File: config.mk
export PLATFORM = asap7
export DESIGN_NAME = aes_round_scheduler
export DESIGN_NICKNAME = d
export VERILOG_FILES = /design/src/rtl/aes_pkg.sv /design/src/rtl/aes_rr_arbiter.sv /design/src/rtl/aes_round_scheduler.sv
export SDC_FILE = /design/constraint.sdc
export NUM_CORES = 1
export LEC_CHECK = 0
export BUFFER_PORTS_ARGS = -buffer_cell BUFx2_ASAP7_75t_R
export CAP_MARGIN = 15
export CORE_ASPECT_RATIO = 1.25
export CORE_MARGIN = 1.2
export CORE_UTILIZATION = 50
export CORNER = TC
export DETAILED_ROUTE_END_ITERATION = 8
export PLACE_DENSITY = 0.81
export SYNTH_ARGS = -nofsm -noshare
export SYNTH_HDL_FRONTEND = slang
export SYNTH_SLANG_ARGS = --single-unit
File: constraint.sdc
# times in ps, capacitances in fF
create_clock -name clock -period 830 [get_ports clock]
set_clock_uncertainty 10 [all_clocks]
set_input_delay 41.5 -clock clock [delete_from_list [all_inputs] [get_ports clock]]
set_output_delay 41.5 -clock clock [all_outputs]
set_load 5 [all_outputs]
File: src/rtl/aes_pkg.sv
// Shared types and constants for the iterative AES round sequencer.
// Requester IDs double as arbiter grant bit positions.
package aes_pkg;

  localparam int AES_NR = 10;
  localparam int AES_W  = 128;

  typedef enum logic [1:0] {
    S_IDLE,
    S_LOAD,
    S_ROUND,
    S_DONE
  } state_e;

  localparam logic MODE_ENC = 1'b0;
  localparam logic MODE_DEC = 1'b1;

  localparam logic REQ_E = 1'b0;
  localparam logic REQ_D = 1'b1;

endpackage

File: src/rtl/aes_rr_arbiter.sv
// Two-way round-robin arbiter; a tie goes to the side not granted last.
// grant[REQ_E] / grant[REQ_D] are one-hot, all zero when disabled.
module aes_rr_arbiter
  import aes_pkg::*;
(
  input  logic [1:0] req,
  input  logic       lastGrant,
  input  logic       enable,
  output logic [1:0] grant
);

  always_comb begin
    grant = 2'b00;
    if (enable) begin
      unique case (1'b1)
        (req == 2'b11):
          grant = (lastGrant == REQ_D) ? 2'b01 : 2'b10;
        default:
          grant = req;
      endcase
    end
  end

endmodule

File: src/rtl/aes_round_scheduler.sv
// Round sequencer sharing one AES round datapath between an encrypt
// and a decrypt requester; owns the state register and round counter.
module aes_round_scheduler
  import aes_pkg::*;
#(
  parameter int NR = AES_NR,
  parameter int W  = AES_W
) (
  input  logic         clock,
  input  logic         reset,
  input  logic         reqE,
  input  logic [W-1:0] msgE,
  input  logic         reqD,
  input  logic [W-1:0] msgD,
  output logic         ackE,
  output logic         ackD,
  output logic [W-1:0] dpStateIn,
  output logic         dpMode,
  output logic [3:0]   dpRound,
  output logic         dpFirst,
  output logic         dpLast,
  input  logic [W-1:0] dpResult,
  output logic [W-1:0] dataOut,
  output logic         doneE,
  output logic         doneD,
  output logic         busy
);

  localparam logic [3:0] NR4 = 4'(NR);

  state_e       fsm_q;
  logic [3:0]   r_q;
  logic [W-1:0] state_q;
  logic [W-1:0] dout_q;
  logic         mode_q;
  logic         owner_q;
  logic         last_q;
  logic         ackE_q, ackD_q;
  logic         doneE_q, doneD_q;
  logic         busy_q;
  logic         first_q;
  logic         lastr_q;
  logic [3:0]   round_q;

  logic [1:0]   grant;
  logic         gsel;

  aes_rr_arbiter u_arb (
    .req       ({reqD, reqE}),
    .lastGrant (last_q),
    .enable    (fsm_q == S_IDLE),
    .grant     (grant)
  );

  assign gsel = grant[REQ_D];

  // Round index and last flag are computed one cycle early so every
  // datapath control output comes straight from a flop.
  always_ff @(posedge clock) begin
    if (reset) begin
      fsm_q   <= S_IDLE;
      r_q     <= 4'd0;
      state_q <= '0;
      dout_q  <= '0;
      mode_q  <= MODE_ENC;
      owner_q <= REQ_E;
      last_q  <= REQ_D;
      ackE_q  <= 1'b0;
      ackD_q  <= 1'b0;
      doneE_q <= 1'b0;
      doneD_q <= 1'b0;
      busy_q  <= 1'b0;
      first_q <= 1'b0;
      lastr_q <= 1'b0;
      round_q <= 4'd0;
    end else begin
      ackE_q  <= 1'b0;
      ackD_q  <= 1'b0;
      doneE_q <= 1'b0;
      doneD_q <= 1'b0;
      unique case (fsm_q)
        S_IDLE: begin
          if (grant != 2'b00) begin
            fsm_q   <= S_LOAD;
            state_q <= gsel ? msgD : msgE;
            mode_q  <= gsel ? MODE_DEC : MODE_ENC;
            owner_q <= gsel;
            ackE_q  <= grant[REQ_E];
            ackD_q  <= grant[REQ_D];
            first_q <= 1'b1;
            lastr_q <= 1'b0;
            round_q <= gsel ? NR4 : 4'd0;
            busy_q  <= 1'b1;
          end
        end
        S_LOAD: begin
          fsm_q   <= S_ROUND;
          state_q <= dpResult;
          r_q     <= 4'd1;
          first_q <= 1'b0;
          lastr_q <= (NR4 == 4'd1);
          round_q <= mode_q ? NR4 - 4'd1 : 4'd1;
        end
        S_ROUND: begin
          state_q <= dpResult;
          if (r_q == NR4) begin
            fsm_q   <= S_DONE;
            dout_q  <= dpResult;
            doneE_q <= (owner_q == REQ_E);
            doneD_q <= (owner_q == REQ_D);
            lastr_q <= 1'b0;
            round_q <= 4'd0;
          end else begin
            r_q     <= r_q + 4'd1;
            lastr_q <= (r_q + 4'd1 == NR4);
            round_q <= mode_q ? NR4 - r_q - 4'd1
                              : r_q + 4'd1;
          end
        end
        S_DONE: begin
          fsm_q  <= S_IDLE;
          last_q <= owner_q;
          busy_q <= 1'b0;
          r_q    <= 4'd0;
        end
        default: fsm_q <= S_IDLE;
      endcase
    end
  end

  assign ackE      = ackE_q;
  assign ackD      = ackD_q;
  assign doneE     = doneE_q;
  assign doneD     = doneD_q;
  assign busy      = busy_q;
  assign dpStateIn = state_q;
  assign dpMode    = mode_q;
  assign dpRound   = round_q;
  assign dpFirst   = first_q;
  assign dpLast    = lastr_q;
  assign dataOut   = dout_q;

endmodule
==> impl_metrics.json, run 1 <==
{
  "status": "finished, violations left",
  "failed_checks": "max-slew violations",
  "yosysSeqAreaShare": 0.405,
  "routed_wl_um": 6290,
  "coreArea_um2": 387,
  "path_depth": 6,
  "synth_top_area_share": 0.405,
  "power.total_mw": 1.04,
  "reg2reg_to": "dpStateIn[126]",
  "final_cell_area_um2": 255,
  "viasPerCell": 7.25,
  "hpwl_um": 4710,
  "vdd.ir_drop.worst_mv": 1.89,
  "grt_start_max_net_pins": 130,
  "async_reset_ff_frac": 0,
  "cts_setup_buffers": 0,
  "synth-main-ff-cell": "DFFHQNx1",
  "postSynthAreaPerCell_um2": 0.119,
  "vias": 18200,
  "htreeDepth": 1,
  "post_synth_xor_area_fraction": 0.00162,
  "critPathBufInv": 1,
  "layout_common_cells": "794 x BUFx2, 275 x INVx1, 273 x DFFHQNx1, 262 x AND2x2, 141 x AO21x1",
  "synth_top_area_cell": "DFFHQNx1",
  "cts_made_buffers": 15,
  "yosys.area_share.simple": 0.245,
  "setup_viol": 0,
  "die_w_um": 20.2,
  "rsz0062_at_grt": "no",
  "final_common_cell": "BUFx2",
  "p_leak_nw": 249,
  "worst_ep_arrival_time_ps": 613,
  "syn2layout_area_growth_pct": 29.0,
  "rows": 81,
  "drtAntennaViolNets": 0,
  "crit_end": "dpStateIn[126]",
  "syn_inst": 1667,
  "cts-root-buf": "BUFx8",
  "hold_buffers": 135,
  "r2r_cells": 6,
  "synth_compound_area_frac": 0.225,
  "place_ws_ps": 311,
  "tritoncts": "done",
  "synth_comb_area_leader": "simple AND/OR/NAND/NOR gates",
  "cts_resized": 0,
  "initial_core_util": 0.511,
  "synth_warnings": 1,
  "grt.overflow.total": 0,
  "clkLatencyLatePin_ps": 83,
  "crit_type": "flop to flop",
  "drc_errors": 0,
  "synth_area_um2": 198,
  "hold_path_class": "primary input to flop",
  "n_antenna_cell": 0,
  "maxCapViolCount": 0,
  "wl_per_cell_um": 2.51,
  "synth_cell_types": 26,
  "critPathSlowestCell": "DFFHQNx3",
  "crit_path_start": "fsm_q[0]",
  "cpLargestDelayFamily": "simple AND/OR/NAND/NOR gates",
  "drtIter0Drc": 484,
  "clkSinkCount": 275,
  "yosys.area_share.adder": 0,
  "critPathMaxFanout": 69,
  "cp_cell_sequence": "NAND2x2 > OR2x6 > OA21x2 > AND2x2 > BUFx6f > AO32x1",
  "clk_pin_slew_ps": 18,
  "worstMarginPinSlew_ps": 363,
  "relSlewSlack": -0.134,
  "ys_seq_elements": 275,
  "crit_required_ps": 885,
  "die_h_um": 24.6,
  "max_clock_freq_mhz": 1790,
  "crit_path_end_kind": "flop",
  "period_share": 0.673,
  "port-buffer-count": 655,
  "dr.pass1.iters": 4,
  "pwr_density_cell_mw_per_mm2": 4080,
  "reg2reg_from": "fsm_q[0]",
  "ioPinCount": 656,
  "setup_slack_ps": 272,
  "hold_viol": 0,
  "clk_path_buf_depth": 3,
  "drive_above_1_share": 0.582,
  "fin_setup_tns_ps": 0,
  "dpl-instance-area_um2": 239,
  "grt_pass1_vias": 16900,
  "grt_pass1_wl_um": 9320,
  "gp_congestion": 0.592,
  "ff2ff_setup_slack_ps": 272,
  "finalMaxSlewViolations": 94,
  "grt.total_usage": 0.145,
  "nFillCells": 1954,
  "fin_crit_ps": 558,
  "slowest_delay_ps": 143,
  "nets": 2729,
  "synthTopCellsByArea": "DFFHQNx1 41%, AND2x2 12%, OA211x2 7.8%",
  "syn_nets": 2055,
  "critPathLaunchType": "flop",
  "die_area_um2": 497
}
[cells by family after synthesis]
group / after synthesis
simple gates: 550
xor+xnor: 2
compound gates: 416
flops: 275
buf+inv: 424
[cells in the mapped netlist, types with 6 or more instances]
library cell	number
BUFx3	38
NAND2x1	6
INVx1	277
NOR2x1	6
AO21x1	141
OR3x1	133
OA211x2	133
BUFx6f	14
OR2x2	129
BUFx2	92
AO32x1	130
DFFHQNx1	275
AND2x2	262
[stage by stage]
stage           util  hold WS [ps]  cells
5_1_grt        0.659          4.79   2510
3_3_place_gp   0.618          52.9   2351
3_5_place_dp   0.618          53.2   2351
6_report       0.659          8.70   2510
4_1_cts        0.659          2.99   2510
2_1_floorplan      -          33.6   1667
[state kept, by name, summed over array words and instances, names as in the netlist]
name and cells:
r_q 4, last_q 1, dpMode 1, dpFirst 1, dpStateIn 128, dpRound 4, ackE 1, fsm_q 2
dpLast 1, doneE 1, dataOut 128, doneD 1, ackD 1, busy 1
[where the power goes]
| part | switching (mW) | internal [mW] | total (mW) |
|---|---|---|---|
| registers | 0.0165 | 0.441 | 0.457 |
| clock network | 0.131 | 0.147 | 0.278 |
| logic | 0.164 | 0.142 | 0.307 |
[worst reg2reg max path: cells and delay by family, from the launching register on]
kind / cells / stage delay, ps
AND/OR/NAND/NOR: 3 / 189
flip-flops: 1 / 143
buffers and inverters: 1 / 90
AO/OA/AOI/OAI: 2 / 109
[area by class of cell]
type                       instances  area, um2  share of cell area
clock inverter                     2      0.146            0.000571
timing repair buffer             802       58.9               0.231
tap                              162       4.72              0.0185
multi-input combinational        968       93.2               0.365
clock buffer                      22       5.74              0.0225
inverter                         279       12.3              0.0482
sequential                       275       80.2               0.314
[routing by layer]
layer / part of all wire / wire length [um] / global-route usage / up-vias
M7: 0 / 0 / 0 / -
M2: 0.31 / 1960 / 0.301 / 9235
M5: 0.052 / 330 / 0.0441 / 0
M4: 0.20 / 1250 / 0.0959 / 289
M6: 0 / 0 / 0 / 0
M3: 0.44 / 2750 / 0.275 / 1774
M1: - / - / - / 6891
[worst min-delay path by stage]
stage | start | end | slack (ps) | cells after the start
2_1_floorplan | reqE | ackE | 34 | 1
3_3_place_gp | dpStateIn[74] | dpStateIn[74] | 53 | 2
3_5_place_dp | dpStateIn[7] | dpStateIn[7] | 53 | 2
4_1_cts | dpResult[104] | dpStateIn[104] | 3 | 4
5_1_grt | dpResult[50] | dpStateIn[50] | 5 | 4
6_report | dpResult[111] | dpStateIn[111] | 9 | 4
Note: power is estimated with default switching activity, not from simulation.
==> run 2: changes to the inputs <==
Clock period 830 ps to 565 ps, I/O delays scaled along.
==> run 2 against run 1 <==
Against the previous run: the run still ends with max-slew violations unresolved; sequential power is 45% higher; combinational power is 59% higher; count of clock-buffer cells in the layout is 2 lower; non-clock buffer count is 166 higher; core utilization is 3.3 points higher; setup slack worse by 160 ps; total power is 49% higher; largest cell class unchanged.
==> impl_metrics.json, run 2 (synthesis gave the netlist of run 1 again) <==
{
  "worstMarginPinSlew_ps": 389,
  "setup_viol": 0,
  "worst_ep_arrival_time_ps": 513,
  "hpwl_um": 4720,
  "hold_viol": 0,
  "rows": 81,
  "crit_path_start": "fsm_q[1]",
  "dr.pass1.iters": 6,
  "cts-root-buf": "BUFx8",
  "critPathMaxFanout": 66,
  "grt_pass1_wl_um": 9830,
  "pwr_density_cell_mw_per_mm2": 5770,
  "final_common_cell": "BUFx2",
  "final_util": 0.692,
  "ioPinCount": 656,
  "crit_type": "flop to flop",
  "drtAntennaViolNets": 0,
  "cts_resized": 0,
  "port-buffer-count": 655,
  "period_share": 0.805,
  "die_h_um": 24.6,
  "viasPerCell": 7.22,
  "wl_per_cell_um": 2.51,
  "maxCapViolCount": 0,
  "crit_required_ps": 624,
  "coreArea_um2": 387,
  "cts_setup_buffers": 0,
  "failed_checks": "max-slew violations",
  "whs_path_depth": 4,
  "clkSinkCount": 275,
  "tritoncts": "done",
  "p_leak_nw": 262,
  "grt.overflow.total": 0,
  "rsz0062_at_grt": "no",
  "max_clock_freq_mhz": 2200,
  "status": "finished, violations left",
  "clk_path_buf_depth": 3,
  "vdd.ir_drop.worst_mv": 2.89,
  "relSlewSlack": -0.214,
  "reg2reg_from": "fsm_q[1]",
  "gp_congestion": 0.590,
  "die_area_um2": 497,
  "drive_above_1_share": 0.610,
  "r2r_cells": 6,
  "cts_made_buffers": 15,
  "hold_path_class": "primary input to flop",
  "grt_pass1_vias": 17700,
  "layout_common_cells": "952 x BUFx2, 275 x INVx1, 273 x DFFHQNx1, 262 x AND2x2, 141 x AO21x1",
  "clkLatencyLatePin_ps": 83,
  "die_w_um": 20.2,
  "drtIter0Drc": 469,
  "htreeDepth": 1,
  "clk_pin_slew_ps": 21,
  "grt.total_usage": 0.153,
  "fin_setup_tns_ps": 0,
  "fin_crit_ps": 455,
  "initial_core_util": 0.511,
  "drc_errors": 0,
  "syn2layout_area_growth_pct": 35.6,
  "vias": 19300,
  "power.total_mw": 1.55,
  "crit_path_end_kind": "flop",
  "min_from": "msgE[69]",
  "critPathLaunchType": "flop",
  "n_antenna_cell": 0,
  "nets": 2895,
  "finalMaxSlewViolations": 90,
  "grt_start_max_net_pins": 136,
  "routed_wl_um": 6720
}
-- run 2: cell types whose count changed in the layout (fill, tap and decap cells not counted) --
cell	previous run	this run
CKINVDCx6p67	0	1
CKINVDCx5p33	0	1
BUFx2	794	952
BUFx10	1	2
INVx6	0	1
BUFx24	2	1
BUFx3	8	7
BUFx4f	0	2
BUFx6f	4	9
-- run 2: worst max-delay path: stages (launching register included) --
cell	delay, ps
DFFHQNx3	80
BUFx3	74
OA21x2	54
AND2x2	67
BUFx6f	51
AO32x1	40
BUFx2	20
-- run 2: report_power, final --
group | total [mW] | switching [mW] | leakage [nW] | internal (mW)
clock | 0.396 | 0.203 | 8.44 | 0.193
sequential | 0.663 | 0.0158 | 61.5 | 0.647
combinational | 0.489 | 0.261 | 192 | 0.228
total | 1.55 | 0.480 | 262 | 1.07
-- run 2: through the flow --
| step | area (um2) | hold slack, ps | setup slack [ps] | std cells |
|---|---|---|---|---|
| 2_1_floorplan | 198 | 20.3 | 278 | 1667 |
| 3_3_place_gp | 240 | 44.4 | 143 | 2355 |
| 3_5_place_dp | 240 | 44.4 | 139 | 2355 |
| 4_1_cts | 267 | 0.141 | 122 | 2672 |
| 5_1_grt | 268 | 0.0270 | 94.1 | 2677 |
| 6_report | 268 | 2.46 | 110 | 2677 |
-- run 2: layout make-up --
| cell class | count | area (um2) |
|---|---|---|
| well taps | 162 | 4.72 |
| clock buffers | 20 | 5.09 |
| inverters | 279 | 12.3 |
| fillers | 1772 | 119 |
| clock inverters | 5 | 0.933 |
| repair buffers | 968 | 71.7 |
| multi-input cells | 968 | 93.2 |
| flip-flops and latches | 275 | 80.2 |
-- run 2: final timing paths --
check / end / slack, ps
setup / recovery: dpStateIn[7] / 110
hold / removal: dpStateIn[69] / 2
setup reg to reg: dpStateIn[7] / 110
hold reg to reg: dpStateIn[3] / 53
-- run 2: per-layer routing --
metal | up-vias | wire length [um] | share of wire | global-route usage
M3 | 1994 | 3020 | 0.45 | 0.297
M4 | 333 | 1330 | 0.20 | 0.0997
M6 | 0 | 0 | 0 | 0
M5 | 2 | 363 | 0.054 | 0.0478
M2 | 9780 | 2000 | 0.30 | 0.309
M1 | 7224 | - | - | -
M7 | - | 0 | 0 | 0
-- run 2: repair_timing --
action / 4_1_cts / 5_1_grt
endpoints found under the setup margin: 0 / 0
hold endpoints to repair: 270 / 4
hold buffers: 292 / 4
==> run 3: changes to the inputs <==
Settings changed: CORE_UTILIZATION 50 to 45, PLACE_DENSITY 0.81 to 0.77.
Clock period 565 ps to 371 ps, I/O delays scaled along.
==> run 3 against run 2 <==
Against the previous run: final cell count up 8.4%; critical path depth is 1 lower; first-iteration DRC count up 14%; the flow finishes with violations (max-slew violations, negative setup slack).
==> impl_metrics.json, run 3 (synthesis gave the netlist of run 1 again) <==
{
  "clkLatencyLatePin_ps": 85,
  "switching_share": 0.301,
  "die_w_um": 21.2,
  "whs_path_depth": 4,
  "worst_ep_arrival_time_ps": 462,
  "busiest_layer": "M2",
  "fin_crit_ps": 393,
  "hold_end": "fsm_q[0]",
  "routed_wl_um": 6910,
  "reg2reg_to": "dpStateIn[24]",
  "max_clock_freq_mhz": 2540,
  "crit_path_end_kind": "flop",
  "dr.pass1.iters": 4,
  "gr-usage-m4": 0.0835,
  "tritoncts": "done",
  "cts-root-buf": "BUFx8",
  "drive_above_1_share": 0.640,
  "seqPwrFrac": 0.397,
  "initial_core_util": 0.456,
  "cts_setup_buffers": 0,
  "slowest_delay_ps": 79,
  "relSlewSlack": -0.102,
  "n_antenna_cell": 0,
  "ioPinCount": 656,
  "critPathLaunchType": "flop",
  "cts_made_buffers": 15,
  "port-buffer-count": 655,
  "status": "finished, violations left",
  "worstMarginPinSlew_ps": 352,
  "hold_path_class": "primary input to flop",
  "critPathMaxFanout": 129,
  "reg2reg_from": "fsm_q[0]",
  "min_from": "reqD",
  "crit_type": "flop to flop",
  "die_area_um2": 547,
  "setup_viol": 34,
  "p_leak_nw": 287,
  "use_m2": 0.296,
  "setup_slack_ps": -22.0,
  "grt.total_usage": 0.145,
  "pwr_density_cell_mw_per_mm2": 8870,
  "coreArea_um2": 434,
  "layout_common_cells": "1156 x BUFx2, 275 x INVx1, 273 x DFFHQNx1, 261 x AND2x2, 141 x AO21x1",
  "die_h_um": 25.8,
  "use_m3": 0.290,
  "wl_per_cell_um": 2.38,
  "viasPerCell": 7.05,
  "drc_errors": 0,
  "period_share": 1.06,
  "cp_cell_sequence": "NAND2x2 > BUFx6f > OR3x1 > AO32x1 > BUFx2",
  "hpwl_um": 4730,
  "drtIter0Drc": 534,
  "whs_ps": 4.02,
  "grt_pass1_wl_um": 10400,
  "clkPwrFrac": 0.270,
  "power.total_mw": 2.54,
  "place_inst": 2377,
  "critPathSlowestCell": "OR3x1",
  "final_util": 0.659,
  "grt_pass1_vias": 19000,
  "clk_path_buf_depth": 3,
  "grt.overflow.total": 0,
  "syn2layout_area_growth_pct": 44.6,
  "grt_start_max_net_pins": 130,
  "crit_required_ps": 440,
  "r2r_cells": 5,
  "drtAntennaViolNets": 0,
  "vdd.ir_drop.worst_mv": 4.29,
  "maxCapViolCount": 0,
  "rsz0062_at_grt": "no",
  "hold_viol": 0,
  "stdcell_count": 2903,
  "vias": 20500,
  "comb_power_share": 0.333,
  "clk_pin_slew_ps": 19,
  "finalMaxSlewViolations": 64,
  "htreeDepth": 1,
  "ff2ff_setup_slack_ps": -22,
  "clkSinkCount": 275,
  "gp_congestion": 0.603,
  "p_int_mw": 1.77,
  "rows": 86,
  "failed_checks": "max-slew violations, negative setup slack",
  "p_switching_mw": 0.764,
  "nets": 3110,
  "final_common_cell": "BUFx2"
}
-- run 3: final cells by class --
cell class,count,area [um2]
Sequential cell,275,80.2
Tap cell,172,5.02
Inverter,279,12.3
Timing Repair Buffer,1183,88.4
Clock inverter,4,0.642
Multi-Input combinational cell,968,93.2
Fill cell,1818,148
Clock buffer,22,6.28
-- run 3: power groups by stage --
stage / Clock (mW) / Combinational (mW) / Sequential (mW)
floorplan: 0 / 0.479 / 1.04
global route: 0.711 / 0.869 / 1.01
detailed placement: 0 / 0.666 / 1.04
CTS: 0.687 / 0.814 / 1.01
global placement: 0 / 0.662 / 1.04
finish: 0.684 / 0.845 / 1.01
-- run 3: how the worst max path moves through the flow --
stage | start | endpoint | slack (ps) | cells after the start
floorplan | fsm_q[0] | dataOut[100] | 84 | 6
global placement | fsm_q[1] | dpRound[3] | 5 | 6
detailed placement | fsm_q[1] | dpRound[3] | 2 | 6
CTS | fsm_q[1] | dpRound[3] | 14 | 6
global route | fsm_q[1] | dpStateIn[28] | 8 | 6
finish | fsm_q[0] | dpStateIn[24] | -22 | 5
-- run 3: timing repair --
item,CTS,global route
endpoints found under the hold margin,268,14
resized for setup,2,4
endpoints found under the setup margin,1,10
hold buffers,481,19
-- run 3: critical path, delay by kind of cell, from the launching register on --
kind	cells	cell delay, ps
AO/OA/AOI/OAI	1	35
AND/OR/NAND/NOR	2	95
flip-flops	1	77
buffers and inverters	2	63
-- run 3: metrics by stage --
| step | setup slack [ps] | instance area, um2 | setup TNS, ps |
|---|---|---|---|
| 4_1_cts | 13.7 | 285 | 0 |
| 5_1_grt | 8.21 | 286 | 0 |
| 2_1_floorplan | 83.6 | 198 | 0 |
| 3_3_place_gp | 5.38 | 243 | 0 |
| 6_report | -22.0 | 286 | -408 |
| 3_5_place_dp | 1.92 | 243 | 0 |
-- run 3: layer usage --
layer  vias up  routed length, um
M6           0                  0
M4         318               1290
M3        2122               3180
M7           -                  0
M5           0                347
M1        7655                  -
M2       10400               2090
